--- config.mk ---
export PLATFORM = ihp-sg13g2
export DESIGN_NAME = uart_tx_arb
export DESIGN_NICKNAME = d
export VERILOG_FILES = /design/src/rtl/uart_tx_arb_pkg.sv /design/src/rtl/tx_hold_slot.sv /design/src/rtl/uart_tx_arb.sv
export SDC_FILE = /design/constraint.sdc
export NUM_CORES = 1
export LEC_CHECK = 0
export BUFFER_PORTS_ARGS = -buffer_cell sg13g2_buf_2
export CORE_MARGIN = 20
export CORE_UTILIZATION = 56
export CTS_CLUSTER_SIZE = 8
export DETAILED_ROUTE_END_ITERATION = 7
export HOLD_SLACK_MARGIN = 0.12
export PLACE_DENSITY = 0.79
export SLEW_MARGIN = 20
export SYNTH_ARGS = -nofsm -noshare
export SYNTH_HDL_FRONTEND = slang
export SYNTH_SLANG_ARGS = --single-unit
--- constraint.sdc ---
create_clock -name clk -period 1.5 [get_ports clk]
set_input_delay 0.075 -clock clk [delete_from_list [all_inputs] [get_ports clk]]
set_output_delay 0.075 -clock clk [all_outputs]
set_load 0.005 [all_outputs]
--- src/rtl/uart_tx_arb_pkg.sv ---
// Shared constants and types for the UART transmit arbiter: FSM states,
// requester IDs, the grant payload and the arbitration helper.
package uart_tx_arb_pkg;

  localparam int unsigned DATA_W = 8;

  typedef enum logic [1:0] {
    ST_IDLE = 2'd0,
    ST_LOAD = 2'd1,
    ST_BUSY = 2'd2
  } state_e;

  typedef enum logic {
    REQ_BOOT = 1'b0,
    REQ_CPU  = 1'b1
  } req_e;

  typedef struct packed {
    req_e              id;
    logic [DATA_W-1:0] data;
  } tx_req_t;

  // Boot mode gives the bootloader strict priority; otherwise a tie goes to rr_next.
  function automatic req_e arb_pick(input logic boot_mode, input logic boot_full,
                                    input logic cpu_full, input req_e rr_next);
    req_e pick;
    if (!boot_mode && boot_full && cpu_full) pick = rr_next;
    else                                     pick = boot_full ? REQ_BOOT : REQ_CPU;
    return pick;
  endfunction

endpackage

--- src/rtl/tx_hold_slot.sv ---
// One-byte hold slot for a single requester: accepts on valid & ready and
// empties when the arbiter frees it after the byte is loaded.
module tx_hold_slot
  import uart_tx_arb_pkg::*;
(
  input  logic              clk_i,
  input  logic              rst_ni,
  input  logic              valid_i,
  input  logic [DATA_W-1:0] data_i,
  input  logic              free_i,
  output logic              ready_o,
  output logic              full_o,
  output logic [DATA_W-1:0] data_o
);

  logic              full_q, full_d;
  logic [DATA_W-1:0] data_q, data_d;

  // free_i only arrives while full, so it can never collide with an accept.
  always_comb begin
    full_d = full_q;
    data_d = data_q;
    if (free_i) begin
      full_d = 1'b0;
    end else if (valid_i && !full_q) begin
      full_d = 1'b1;
      data_d = data_i;
    end
  end

  always_ff @(posedge clk_i) begin
    if (!rst_ni) begin
      full_q <= 1'b0;
      data_q <= '0;
    end else begin
      full_q <= full_d;
      data_q <= data_d;
    end
  end

  assign ready_o = ~full_q;
  assign full_o  = full_q;
  assign data_o  = data_q;

endmodule

--- src/rtl/uart_tx_arb.sv ---
// Arbitrates bootloader and CPU byte requests onto a single UART transmitter,
// with a per-byte tx_done watchdog and a sticky timeout flag.
module uart_tx_arb
  import uart_tx_arb_pkg::*;
#(
  parameter int unsigned TIMEOUT = 8192,
  parameter int unsigned TO_W    = 16
) (
  input  logic              clk,
  input  logic              rst,
  input  logic              booting,
  input  logic              boot_valid,
  input  logic [DATA_W-1:0] boot_data,
  output logic              boot_ready,
  input  logic              cpu_valid,
  input  logic [DATA_W-1:0] cpu_data,
  output logic              cpu_ready,
  output logic [DATA_W-1:0] tx_data,
  output logic              tx_wr,
  input  logic              tx_done,
  output logic              owner,
  output logic              busy,
  input  logic              err_clr,
  output logic              timeout_err
);

  state_e            state_q, state_d;
  logic [DATA_W-1:0] tx_data_q, tx_data_d;
  logic              tx_wr_q, tx_wr_d;
  req_e              owner_q, owner_d;
  req_e              rr_q, rr_d;
  logic              busy_q, busy_d;
  logic              err_q, err_d;
  logic [TO_W-1:0]   cnt_q, cnt_d;
  logic [TO_W-1:0]   cnt_inc;
  tx_req_t           win;

  logic              boot_full, cpu_full, boot_free, cpu_free;
  logic [DATA_W-1:0] boot_slot_data, cpu_slot_data;

  assign boot_free = (state_q == ST_LOAD) && (owner_q == REQ_BOOT);
  assign cpu_free  = (state_q == ST_LOAD) && (owner_q == REQ_CPU);

  tx_hold_slot u_boot_slot (
    .clk_i   (clk),
    .rst_ni  (rst),
    .valid_i (boot_valid),
    .data_i  (boot_data),
    .free_i  (boot_free),
    .ready_o (boot_ready),
    .full_o  (boot_full),
    .data_o  (boot_slot_data)
  );

  tx_hold_slot u_cpu_slot (
    .clk_i   (clk),
    .rst_ni  (rst),
    .valid_i (cpu_valid),
    .data_i  (cpu_data),
    .free_i  (cpu_free),
    .ready_o (cpu_ready),
    .full_o  (cpu_full),
    .data_o  (cpu_slot_data)
  );

  // Next-state and next-output logic.
  always_comb begin
    state_d   = state_q;
    tx_data_d = tx_data_q;
    tx_wr_d   = 1'b0;
    owner_d   = owner_q;
    rr_d      = rr_q;
    err_d     = err_q;
    cnt_d     = cnt_q;
    cnt_inc   = cnt_q + TO_W'(1);
    win.id    = arb_pick(booting, boot_full, cpu_full, rr_q);
    win.data  = (win.id == REQ_BOOT) ? boot_slot_data : cpu_slot_data;

    if (err_clr) err_d = 1'b0;

    case (state_q)
      ST_IDLE: begin
        if (boot_full || cpu_full) begin
          state_d   = ST_LOAD;
          tx_wr_d   = 1'b1;
          tx_data_d = win.data;
          owner_d   = win.id;
          rr_d      = (win.id == REQ_BOOT) ? REQ_CPU : REQ_BOOT;
        end
      end
      ST_LOAD: begin
        state_d = ST_BUSY;
        cnt_d   = '0;
      end
      ST_BUSY: begin
        cnt_d = cnt_inc;
        // tx_done beats a coincident timeout; the LOAD+BUSY window spans TIMEOUT cycles.
        if (tx_done) begin
          state_d = ST_IDLE;
        end else if (cnt_inc == TO_W'(TIMEOUT - 1)) begin
          state_d = ST_IDLE;
          err_d   = 1'b1;
        end
      end
      default: state_d = ST_IDLE;
    endcase

    busy_d = (state_d != ST_IDLE);
  end

  always_ff @(posedge clk) begin
    if (!rst) begin
      state_q   <= ST_IDLE;
      tx_data_q <= '0;
      tx_wr_q   <= 1'b0;
      owner_q   <= REQ_BOOT;
      rr_q      <= REQ_CPU;
      busy_q    <= 1'b0;
      err_q     <= 1'b0;
      cnt_q     <= '0;
    end else begin
      state_q   <= state_d;
      tx_data_q <= tx_data_d;
      tx_wr_q   <= tx_wr_d;
      owner_q   <= owner_d;
      rr_q      <= rr_d;
      busy_q    <= busy_d;
      err_q     <= err_d;
      cnt_q     <= cnt_d;
    end
  end

  assign tx_data     = tx_data_q;
  assign tx_wr       = tx_wr_q;
  assign owner       = owner_q;
  assign busy        = busy_q;
  assign timeout_err = err_q;

endmodule

**Yosys cells after proc, flatten, opt, wreduce, memory -nomap -nowiden**

Index checks and enable logic that the tools add are counted.

- Bits in registers: 49
- Input port bits: 23
- Output and inout bits: 14
- Logic and storage cells: 55

- Add/sub/neg operators: 1
- Eq/ne operators: 3
- Multiplexer cells: 14
- Bitwise logic cells: 6
- Reductions and logical operators: 19

Operator list:

| kind | count |
|---|---|
| $pmux W16 S2 | 1 |
| $add A16 B1 Y16 const B | 1 |
| $eq A16 B13 Y1 const B | 1 |
| $mux W1 | 8 |
| $mux W8 | 1 |
| $reduce_and A2 Y1 | 4 |
| $logic_and A1 B1 Y1 | 6 |
| $mux W2 | 3 |
| $not A1 Y1 | 6 |
| $pmux W2 S3 | 1 |
| $reduce_bool A2 Y1 | 2 |
| $reduce_or A2 Y1 | 2 |
| $logic_not A1 Y1 | 3 |
| $eq A2 B1 Y1 const B | 1 |
| $eq A2 B2 Y1 const B | 1 |
| $logic_not A2 Y1 | 1 |
| $logic_or A1 B1 Y1 | 1 |

**Logic depth before layout (Yosys ltp)**

Gate-level depths: netlist of run 1.

- Word-level depth: 6
- Gate-level depth with buffers: 6
- Depth with buffers taken out: 4

**Modules after synthesis**

Synthesis of run 1 repeated with hierarchy kept, for this count alone.

- Cells, all modules: 319
- Area total of the unflattened synthesis: 5103.8 um^2

By module, submodules not included:

| module | instances | cells an instance | area each (um^2) | sequential area each (um^2) |
|---|---|---|---|---|
| uart_tx_arb | 1 | 239 | 3510.7 | 1518.7 |
| tx_hold_slot | 2 | 40 | 796.5 | 440.9 |

**Worst setup path before layout of run 1**

Ideal clock, no wire load.

- Path kind: reg2reg
- Start: register cnt_q[2]
- End: register cnt_q[11]
- Setup time: 0.126 ns
- Arrival: 0.929 ns
- Required time: 1.374 ns
- Setup slack: 0.445 ns
- Cell stages (with the launch flop): 6
- Buffers on the path: 1
- Period minus slack after synthesis: 1.055 ns
- Cells stage by stage: dfrbpq_1 nand4_1 buf_4 or4_1 a22oi_1 a21oi_1

- Cells in the longest elaborated chain, start to end: 2

RTL lines:

| element | RTL line | RTL |
|---|---|---|
| start: declaration | uart_tx_arb.sv:34 | `logic [TO_W-1:0] cnt_q, cnt_d;` |
| start signal: assignment | uart_tx_arb.sv:129 | `cnt_q <= cnt_d;` |
| $add A16 B1 Y16 | uart_tx_arb.sv:75 | `cnt_inc = cnt_q + TO_W'(1);` |
| $pmux W16 S2 | uart_tx_arb.sv:81 | `case (state_q)` |

No other way between the ends.
A chain may end at the register's enable or synchronous reset.

**Worst setup path after layout of run 1**

- Start: register cnt_q[2]
- End: register cnt_q[9]

The elaborated chain is that of the path after synthesis.

==> flow_metrics.py, run 1 <==
metrics = {
    "worst_setup_path": {
        "worstSetupEndpointType": "register",
        "cp.required_ns": 1.59,
        "start_kind": "register",
        "timing.rr.start": "cnt_q[2]$_SDFFE_PN0P_",
        "crit_start": "cnt_q[2]$_SDFFE_PN0P_",
        "ff2ff_path_depth": 5,
        "worstPathMaxFanout": 8,
        "worstSetupPathType": "reg -> reg",
        "cp_data_arrival_time_ns": 1.44,
    },
    "drt": {
        "drc": 0,
        "wl_per_cell_um": 21.9,
        "viasPerCell": 5.69,
        "routed_wl_um": 9350,
        "route.vias.total": 2431,
        "drtIter0Drc": 177,
        "drt_pass1_iterations": 4,
        "postRouteAntennaNets": 0,
    },
    "clocking": {
        "cts_buffers": 9,
        "clock_latency_ns": 0.23,
        "cts_buffer_depth": 2,
        "htree_levels": 3,
        "cts_sinks": 49,
        "cts_tree": "built",
        "cts_root_buffer": "buf_4",
        "clk_pin_slew_worst_paths_ns": 0.05,
    },
    "yosys": {
        "synth.most_common_cell": "dfrbpq_1",
        "synth_area_um2": 4820,
        "ys_warn_count": 1,
        "synth_top_area_frac": 0.498,
        "synthTopCellsByArea": "dfrbpq_1 50%, mux2_1 7.1%, nand3_1 5.1%",
        "synthCells": 299,
        "synthMuxAreaShare": 0.0715,
        "synth_cell_types": 27,
        "postSynthAreaPerCell_um2": 16.1,
        "ys_seq_area_frac": 0.498,
        "synthTopCellsByCount": "49 x dfrbpq_1, 29 x nand2_1, 27 x nand3_1",
        "synth_top_area_cell": "dfrbpq_1",
        "synth_comb_area_leader": "simple AND/OR/NAND/NOR gates",
        "synthXorXnorAreaFrac": 0,
        "synth_seq_cells": 49,
        "synth_compound_area_frac": 0.107,
        "synthFlopType": "dfrbpq_1",
        "yosys.area_share.simple": 0.278,
    },
    "cells_and_area": {
        "post-route-util": 0.750,
        "fin_area_um2": 6040,
        "layout-drive-gt1-share": 0.117,
        "final_nets": 445,
        "syn_to_final_growth_pct": 25.3,
        "antenna_cells": 0,
    },
    "global_route": {
        "grt_pass1_vias": 2498,
        "grt_max_degree": 9,
        "grt_use_total": 0.0753,
        "grt_first_pass_wirelength_um": 15200,
        "grt-ovfl-total": 0,
        "antenna_found_initial": 0,
    },
    "timing": {
        "fin_crit_ns": 1.34,
        "grt_setup_unrepaired": "no",
        "hold_viol": 0,
        "drv_fanout": 0,
        "setup_viol": 0,
        "slew_headroom": 0.861,
        "slew_violations": 0,
        "skew_ns": 0.00880,
        "tightest_slew_ns": 0.349,
        "finalCritPeriodShare": 0.896,
        "timing.setup.tns_ns": 0,
        "fmax_mhz": 744,
    },
    "place": {
        "dpl_cell_area_um2": 5510,
        "gp_congestion": 0.509,
        "hpwl_um": 6930,
        "place.port_buffers": 36,
    },
    "pwr": {
        "ir_drop_v": 0.00380,
        "p_leak_nw": 164,
        "p_per_area_nw_per_um2": 444,
    },
    "floorplanning": {
        "ios": 37,
        "n_tap_cell": 0,
        "core_um2": 8050,
        "die_area_um2": 17600,
        "die_h_um": 133,
        "fp-row-count": 23,
        "initial_utilization": 0.599,
        "die_w_um": 133,
    },
    "hold_path": {
        "min_delay_path_depth": 2,
        "hold_path.startpoint": "tx_data[5]$_SDFFE_PN0P_",
        "hp-class": "reg -> reg",
    },
    "outcome": {
        "status": "complete, no violations",
    },
    "run": {
        "max_cap_violations": 0,
    },
}
[worst paths after layout]
check                                 end  slack (ns)
hold reg to reg   tx_data[5]$_SDFFE_PN0P_        0.30
setup reg to reg    cnt_q[9]$_SDFFE_PN0P_        0.16
hold / removal    tx_data[5]$_SDFFE_PN0P_        0.30
setup / recovery    cnt_q[9]$_SDFFE_PN0P_        0.16
[placed cells by master, fill, tap and decap left out, types with 20 or more instances in the layout]
cell type / Yosys / final
a21oi_1: 22 / 22
and2_1: 24 / 24
buf_1: 8 / 20
buf_2: 6 / 39
dfrbpq_1: 49 / 49
dlygate4sd3_1: 0 / 22
nand2_1: 29 / 29
nand3_1: 27 / 27
o21ai_1: 25 / 25
tiehi: 1 / 49
[kinds of logic (layout without fill, tap and decap cells)]
kind of cell / Yosys count / after routing
AO/OA/AOI/OAI: 55 / 55
buffers and inverters: 27 / 107
other: 1 / 49
flip-flops: 49 / 49
AND/OR/NAND/NOR: 148 / 148
multiplexers: 19 / 19
[metal layers]
metal / routed length, um / GRT usage
Metal3: 4190 / 0.117
Metal5: 0 / 0
Metal2: 4920 / 0.193
Metal4: 242 / 0.00107
[critical path: stages, from the launching register on]
cell and delay, ns:
dfrbpq_1 0.26, nand4_1 0.29, buf_2 0.20, nor4_1 0.23
a22oi_1 0.13, a21oi_1 0.11
[power breakdown]
part | internal (mW) | switching (mW)
clock network | 0.235 | 0.297
registers | 1.83 | 0.0305
logic | 0.139 | 0.145
total | 2.21 | 0.473
[registers in the layout (all words and copies together) (netlist names), 2 cells and up]
name and cells:
cnt_q 16, tx_data 8, u_boot_slot.data_o 8, u_cpu_slot.data_o 8
state_q 2
[timing repair]
item / 4_1_cts / 5_1_grt
resized for setup: 0 / 0
setup buffers: 0 / 0
hold buffers: 22 / 0
hold endpoints to repair: 23 / 0
[cell type report]
class	instances	area [um^2]
flip-flops and latches	49	2400
inverters	10	54.4
clock inverters	7	38.1
repair buffers	81	858
tie cells	49	356
multi-input cells	222	2200
fillers	334	2010
clock buffers	9	131
[metrics by stage]
stage	total power [mW]	cells	hold slack, ns	worst slack [ns]
after floorplan	2.05	347	0.203	0.445
after global placement	2.13	389	0.268	0.265
after detailed placement	2.13	389	0.278	0.213
after CTS	2.69	427	0.307	0.188
after global routing	2.76	427	0.327	0.00317
final	2.68	427	0.302	0.156
Power figures use the tool's default switching activity.
==> run 2: changes to the inputs <==
Settings changed: BUFFER_PORTS_ARGS -buffer_cell sg13g2_buf_2 to -buffer_cell sg13g2_buf_4, MAX_ROUTING_LAYER set to Metal4.
==> run 2 against run 1 <==
Clock power barely moved. Worst hold slack improved by 0.011 ns. Non-clock buffer count is 1 higher. Sequential power is essentially flat. Clock-buffer cell count did not move. Global-route usage grew 2.9 points. Total power up 1.0%. Maximum frequency grew 2.0%. Die area is the same. Combinational power increased by 9.2%. Cell count is 0.23% higher. Wire length increased by 0.60%. Critical endpoint is now timeout_err$_SDFF_PN0_.
==> flow_metrics.py, run 2 (synthesis gave the netlist of run 1 again) <==
metrics = {
    "place": {
        "gp_congestion": 0.634,
        "hpwl_um": 6900,
        "place_ws_ns": 0.228,
        "place.port_buffers": 36,
        "placedCellCount": 390,
        "dpl_cell_area_um2": 5710,
    },
    "clocking": {
        "cts_root_buffer": "buf_4",
        "cts_buffers": 9,
        "cts_setup_buffers": 0,
        "clk_pin_slew_worst_paths_ns": 0.05,
        "cts_sinks": 49,
        "htree_levels": 3,
        "clock_latency_ns": 0.23,
        "cts_tree": "built",
        "cts_buffer_depth": 2,
    },
    "timing": {
        "tightest_slew_ns": 0.385,
        "timing.setup.tns_ns": 0,
        "setup_viol": 0,
        "fin_crit_ns": 1.32,
        "slew_headroom": 0.846,
        "grt_setup_unrepaired": "no",
        "slew_violations": 0,
        "finalCritPeriodShare": 0.879,
        "postLayoutSetupSlackWorst_ns": 0.182,
        "skew_ns": 0.00506,
        "drv_fanout": 0,
        "hold_viol": 0,
        "fmax_mhz": 759,
    },
    "worst_setup_path": {
        "crit_start": "cnt_q[2]$_SDFFE_PN0P_",
        "endpoint": "timeout_err$_SDFF_PN0_",
        "r2r-end": "timeout_err$_SDFF_PN0_",
        "ff2ff_path_depth": 5,
        "worstSetupPathType": "reg -> reg",
        "regToRegSetupSlack_ns": 0.18,
        "worstSetupEndpointType": "register",
        "timing.rr.start": "cnt_q[2]$_SDFFE_PN0P_",
        "worstPathMaxFanout": 8,
        "cp.required_ns": 1.61,
        "start_kind": "register",
        "cp_data_arrival_time_ns": 1.43,
    },
    "run": {
        "max_cap_violations": 0,
    },
    "cells_and_area": {
        "largest_register_ffs": 16,
        "final_nets": 446,
        "syn_to_final_growth_pct": 29.4,
        "layout-drive-gt1-share": 0.112,
        "antenna_cells": 0,
        "fin_area_um2": 6240,
        "top_register": "cnt_q",
        "post-route-util": 0.775,
        "final_cell_mix": "49 x dfrbpq_1, 49 x tiehi, 45 x buf_4, 29 x nand2_1, 27 x nand3_1",
        "layoutNonFillerInstCount": 428,
    },
    "floorplanning": {
        "initial_utilization": 0.599,
        "core_um2": 8050,
        "die_area_um2": 17600,
        "n_tap_cell": 0,
        "die_w_um": 133,
        "die_h_um": 133,
        "ios": 37,
        "fp-row-count": 23,
    },
    "global_route": {
        "grt-ovfl-total": 0,
        "antenna_found_initial": 0,
        "grt_max_degree": 9,
        "grt_use_total": 0.104,
        "grt_util_metal4": 0.00188,
        "use_metal3": 0.119,
        "top_usage_layer": "Metal2",
        "grt_first_pass_wirelength_um": 15100,
        "grt_pass1_vias": 2515,
        "use_metal2": 0.188,
    },
    "drt": {
        "postRouteAntennaNets": 0,
        "drtIter0Drc": 133,
        "route.vias.total": 2383,
        "viasPerCell": 5.57,
        "drc": 0,
        "routed_wl_um": 9410,
        "drt_pass1_iterations": 4,
        "wl_per_cell_um": 22.0,
    },
    "outcome": {
        "status": "complete, no violations",
    },
    "pwr": {
        "ir_drop_v": 0.00384,
        "p_per_area_nw_per_um2": 434,
        "p_leak_nw": 154,
    },
    "hold_path": {
        "hp-class": "reg -> reg",
    },
}
==> run 2: changes by cell type in the layout (fill, tap and decap cells not counted), sizes merged <==
| cell | before | now |
|---|---|---|
| buf | 68 | 69 |
==> run 2: layer usage <==
layer | wire, um | part of all wire | up-vias
Metal5 | 0 | 0 | -
Metal3 | 4170 | 0.44 | 34
Metal1 | - | - | 1284
Metal4 | 205 | 0.022 | 0
Metal2 | 5030 | 0.53 | 1065
==> run 2: stage by stage <==
step	hold WS (ns)	total power, mW
6_report	0.313	2.71
5_1_grt	0.337	2.79
4_1_cts	0.317	2.72
3_5_place_dp	0.267	2.16
3_3_place_gp	0.258	2.15
2_1_floorplan	0.203	2.05
==> run 2: final cells by class <==
type                            instances  area (um^2)
Clock inverter                          7         38.1
Clock buffer                            9          131
Multi-Input combinational cell        222         2200
Inverter                               10         54.4
Fill cell                             350         1810
Sequential cell                        49         2400
Timing Repair Buffer                   82         1060
Tie cell                               49          356
==> run 2: where the power goes <==
group	switching, mW	internal (mW)	total [mW]
registers	0.0327	1.83	1.87
clock network	0.296	0.235	0.532
logic	0.148	0.162	0.310
total	0.477	2.23	2.71
==> run 2: worst min-delay path by stage <==
stage,startpoint,slack (ns),cells after the start,endpoint
2_1_floorplan,err_clr,0.20,2,timeout_err$_SDFF_PN0_
3_3_place_gp,rst,0.26,3,u_cpu_slot.full_o$_SDFFE_PP0P_
3_5_place_dp,rst,0.27,3,u_cpu_slot.full_o$_SDFFE_PP0P_
4_1_cts,tx_data[4]$_SDFFE_PN0P_,0.32,2,tx_data[4]$_SDFFE_PN0P_
5_1_grt,tx_data[7]$_SDFFE_PN0P_,0.34,2,tx_data[7]$_SDFFE_PN0P_
6_report,tx_data[2]$_SDFFE_PN0P_,0.31,2,tx_data[2]$_SDFFE_PN0P_
==> run 2: worst max-delay path, cell delays in order (launching register included) <==
cell	delay, ns
dfrbpq_1	0.26
nand4_1	0.30
buf_1	0.20
nand2b_1	0.13
o21ai_1	0.17
a21o_1	0.15
==> run 2: timing repair <==
action                    4_1_cts  5_1_grt
resized for setup               0        0
hold endpoints to repair       24        0
hold buffers                   22        0
==> run 3: changes to the inputs <==
Settings changed: PLACE_DENSITY 0.79 to 0.81.
==> run 3 against run 2 <==
Total power down 0.16%. Sequential share of layout area is the same. Wire length rose by 1.8%. Critical path type unchanged. Critical endpoint is now cnt_q[8]$_SDFFE_PN0P_.
==> flow_metrics.py, run 3 (synthesis gave the netlist of run 1 again) <==
metrics = {
    "outcome": {
        "status": "complete, no violations",
    },
    "worst_setup_path": {
        "worstSetupPathType": "reg -> reg",
        "ff2ff_path_depth": 6,
        "cp_data_arrival_time_ns": 1.48,
        "cp.required_ns": 1.61,
        "timing.rr.start": "cnt_q[2]$_SDFFE_PN0P_",
        "worstPathMaxFanout": 8,
        "worstSetupEndpointType": "register",
        "regToRegSetupSlack_ns": 0.13,
        "start_kind": "register",
        "crit_start": "cnt_q[2]$_SDFFE_PN0P_",
        "endpoint": "cnt_q[8]$_SDFFE_PN0P_",
        "r2r-end": "cnt_q[8]$_SDFFE_PN0P_",
    },
    "clocking": {
        "cts_buffer_depth": 2,
        "post_cts_resized": 0,
        "clock_latency_ns": 0.23,
        "cts_buffers": 9,
        "cts_tree": "built",
        "cts_setup_buffers": 0,
        "cts_sinks": 49,
        "clk_pin_slew_worst_paths_ns": 0.05,
        "cts_root_buffer": "buf_4",
        "htree_levels": 3,
    },
    "drt": {
        "drtIter0Drc": 180,
        "drc": 0,
        "route.vias.total": 2450,
        "postRouteAntennaNets": 0,
        "routed_wl_um": 9580,
        "viasPerCell": 5.72,
        "drt_pass1_iterations": 4,
        "wl_per_cell_um": 22.4,
    },
    "global_route": {
        "grt_use_total": 0.106,
        "grt_pass1_vias": 2476,
        "grt-ovfl-total": 0,
        "grt_max_degree": 9,
        "grt_first_pass_wirelength_um": 15200,
        "antenna_found_initial": 0,
    },
    "floorplanning": {
        "die_h_um": 133,
        "die_w_um": 133,
        "die_area_um2": 17600,
        "fp-row-count": 23,
        "ios": 37,
        "core_um2": 8050,
        "initial_utilization": 0.599,
        "n_tap_cell": 0,
    },
    "timing": {
        "drv_fanout": 0,
        "timing.setup.tns_ns": 0,
        "fin_crit_ns": 1.37,
        "slew_headroom": 0.856,
        "grt_setup_unrepaired": "no",
        "fmax_mhz": 731,
        "finalCritPeriodShare": 0.912,
        "tightest_slew_ns": 0.360,
        "slew_violations": 0,
        "hold_viol": 0,
        "skew_ns": 0.00398,
        "setup_viol": 0,
    },
    "place": {
        "gp_congestion": 0.649,
        "place.port_buffers": 36,
        "placedCellCount": 390,
        "hpwl_um": 7100,
    },
    "cells_and_area": {
        "antenna_cells": 0,
        "layout-drive-gt1-share": 0.112,
        "final_nets": 446,
        "top_register": "cnt_q",
        "largest_register_ffs": 16,
        "n_fill_cell": 323,
        "final_cell_mix": "49 x dfrbpq_1, 49 x tiehi, 45 x buf_4, 29 x nand2_1, 27 x nand3_1",
        "syn_to_final_growth_pct": 29.4,
        "layoutNonFillerInstCount": 428,
    },
    "pwr": {
        "p_per_area_nw_per_um2": 433,
        "p_leak_nw": 158,
        "ir_drop_v": 0.00391,
    },
    "hold_path": {
        "hp-class": "reg -> reg",
    },
    "run": {
        "max_cap_violations": 0,
    },
}
-- run 3: cell counts in the layout (fill, tap and decap cells not counted) --
Identical to the previous run, type by type.
-- run 3: critical path: stages (launching register included) --
cell and delay [ns]:
dfrbpq_1 0.26, nand4_1 0.32, buf_1 0.20, buf_1 0.11, nor3_1 0.15, a21o_1 0.15, a21oi_1 0.05
-- run 3: worst min-delay path by stage --
stage / slack (ns) / cells after the start / to / from
final: 0.31 / 2 / tx_data[2]$_SDFFE_PN0P_ / tx_data[2]$_SDFFE_PN0P_
after detailed placement: 0.26 / 2 / u_cpu_slot.data_o[5]$_SDFFE_PN0P_ / rst
after global routing: 0.32 / 2 / tx_data[2]$_SDFFE_PN0P_ / tx_data[2]$_SDFFE_PN0P_
after global placement: 0.25 / 3 / u_cpu_slot.full_o$_SDFFE_PP0P_ / rst
after CTS: 0.31 / 2 / tx_data[2]$_SDFFE_PN0P_ / tx_data[2]$_SDFFE_PN0P_
after floorplan: 0.20 / 2 / timeout_err$_SDFF_PN0_ / err_clr
-- run 3: power by group --
part	internal, mW	switching (mW)
clock network	0.235	0.291
registers	1.83	0.0340
logic	0.161	0.149
-- run 3: stage by stage --
stage / area, um^2 / setup slack (ns) / utilization / total power, mW / hold slack (ns)
after floorplan: 5170 / 0.445 / - / 2.05 / 0.203
after global placement: 5710 / 0.274 / 0.709 / 2.15 / 0.253
after detailed placement: 5710 / 0.173 / 0.709 / 2.16 / 0.256
after CTS: 6240 / 0.157 / 0.775 / 2.71 / 0.311
after global routing: 6240 / 0.00592 / 0.775 / 2.79 / 0.322
final: 6240 / 0.131 / 0.775 / 2.70 / 0.307
-- run 3: what timing repair did --
action                                  4_1_cts  5_1_grt
hold buffers                                 22        0
endpoints found under the hold margin        22        0
endpoints found under the setup margin        0        0
-- run 3: layout make-up --
type,instances,area (um^2),area share
Multi-Input combinational cell,222,2200,0.353
Inverter,10,54.4,0.00872
Sequential cell,49,2400,0.385
Clock buffer,9,131,0.0209
Clock inverter,7,38.1,0.00610
Timing Repair Buffer,82,1060,0.169
Tie cell,49,356,0.0570
-- run 3: metal layers --
layer | vias to the layer above | part of all wire | GRT usage | routed length, um
Metal5 | - | 0 | - | 0
Metal4 | 0 | 0.022 | 0 | 215
Metal3 | 52 | 0.44 | 0.114 | 4220
Metal2 | 1113 | 0.54 | 0.203 | 5150
Metal1 | 1285 | - | - | -
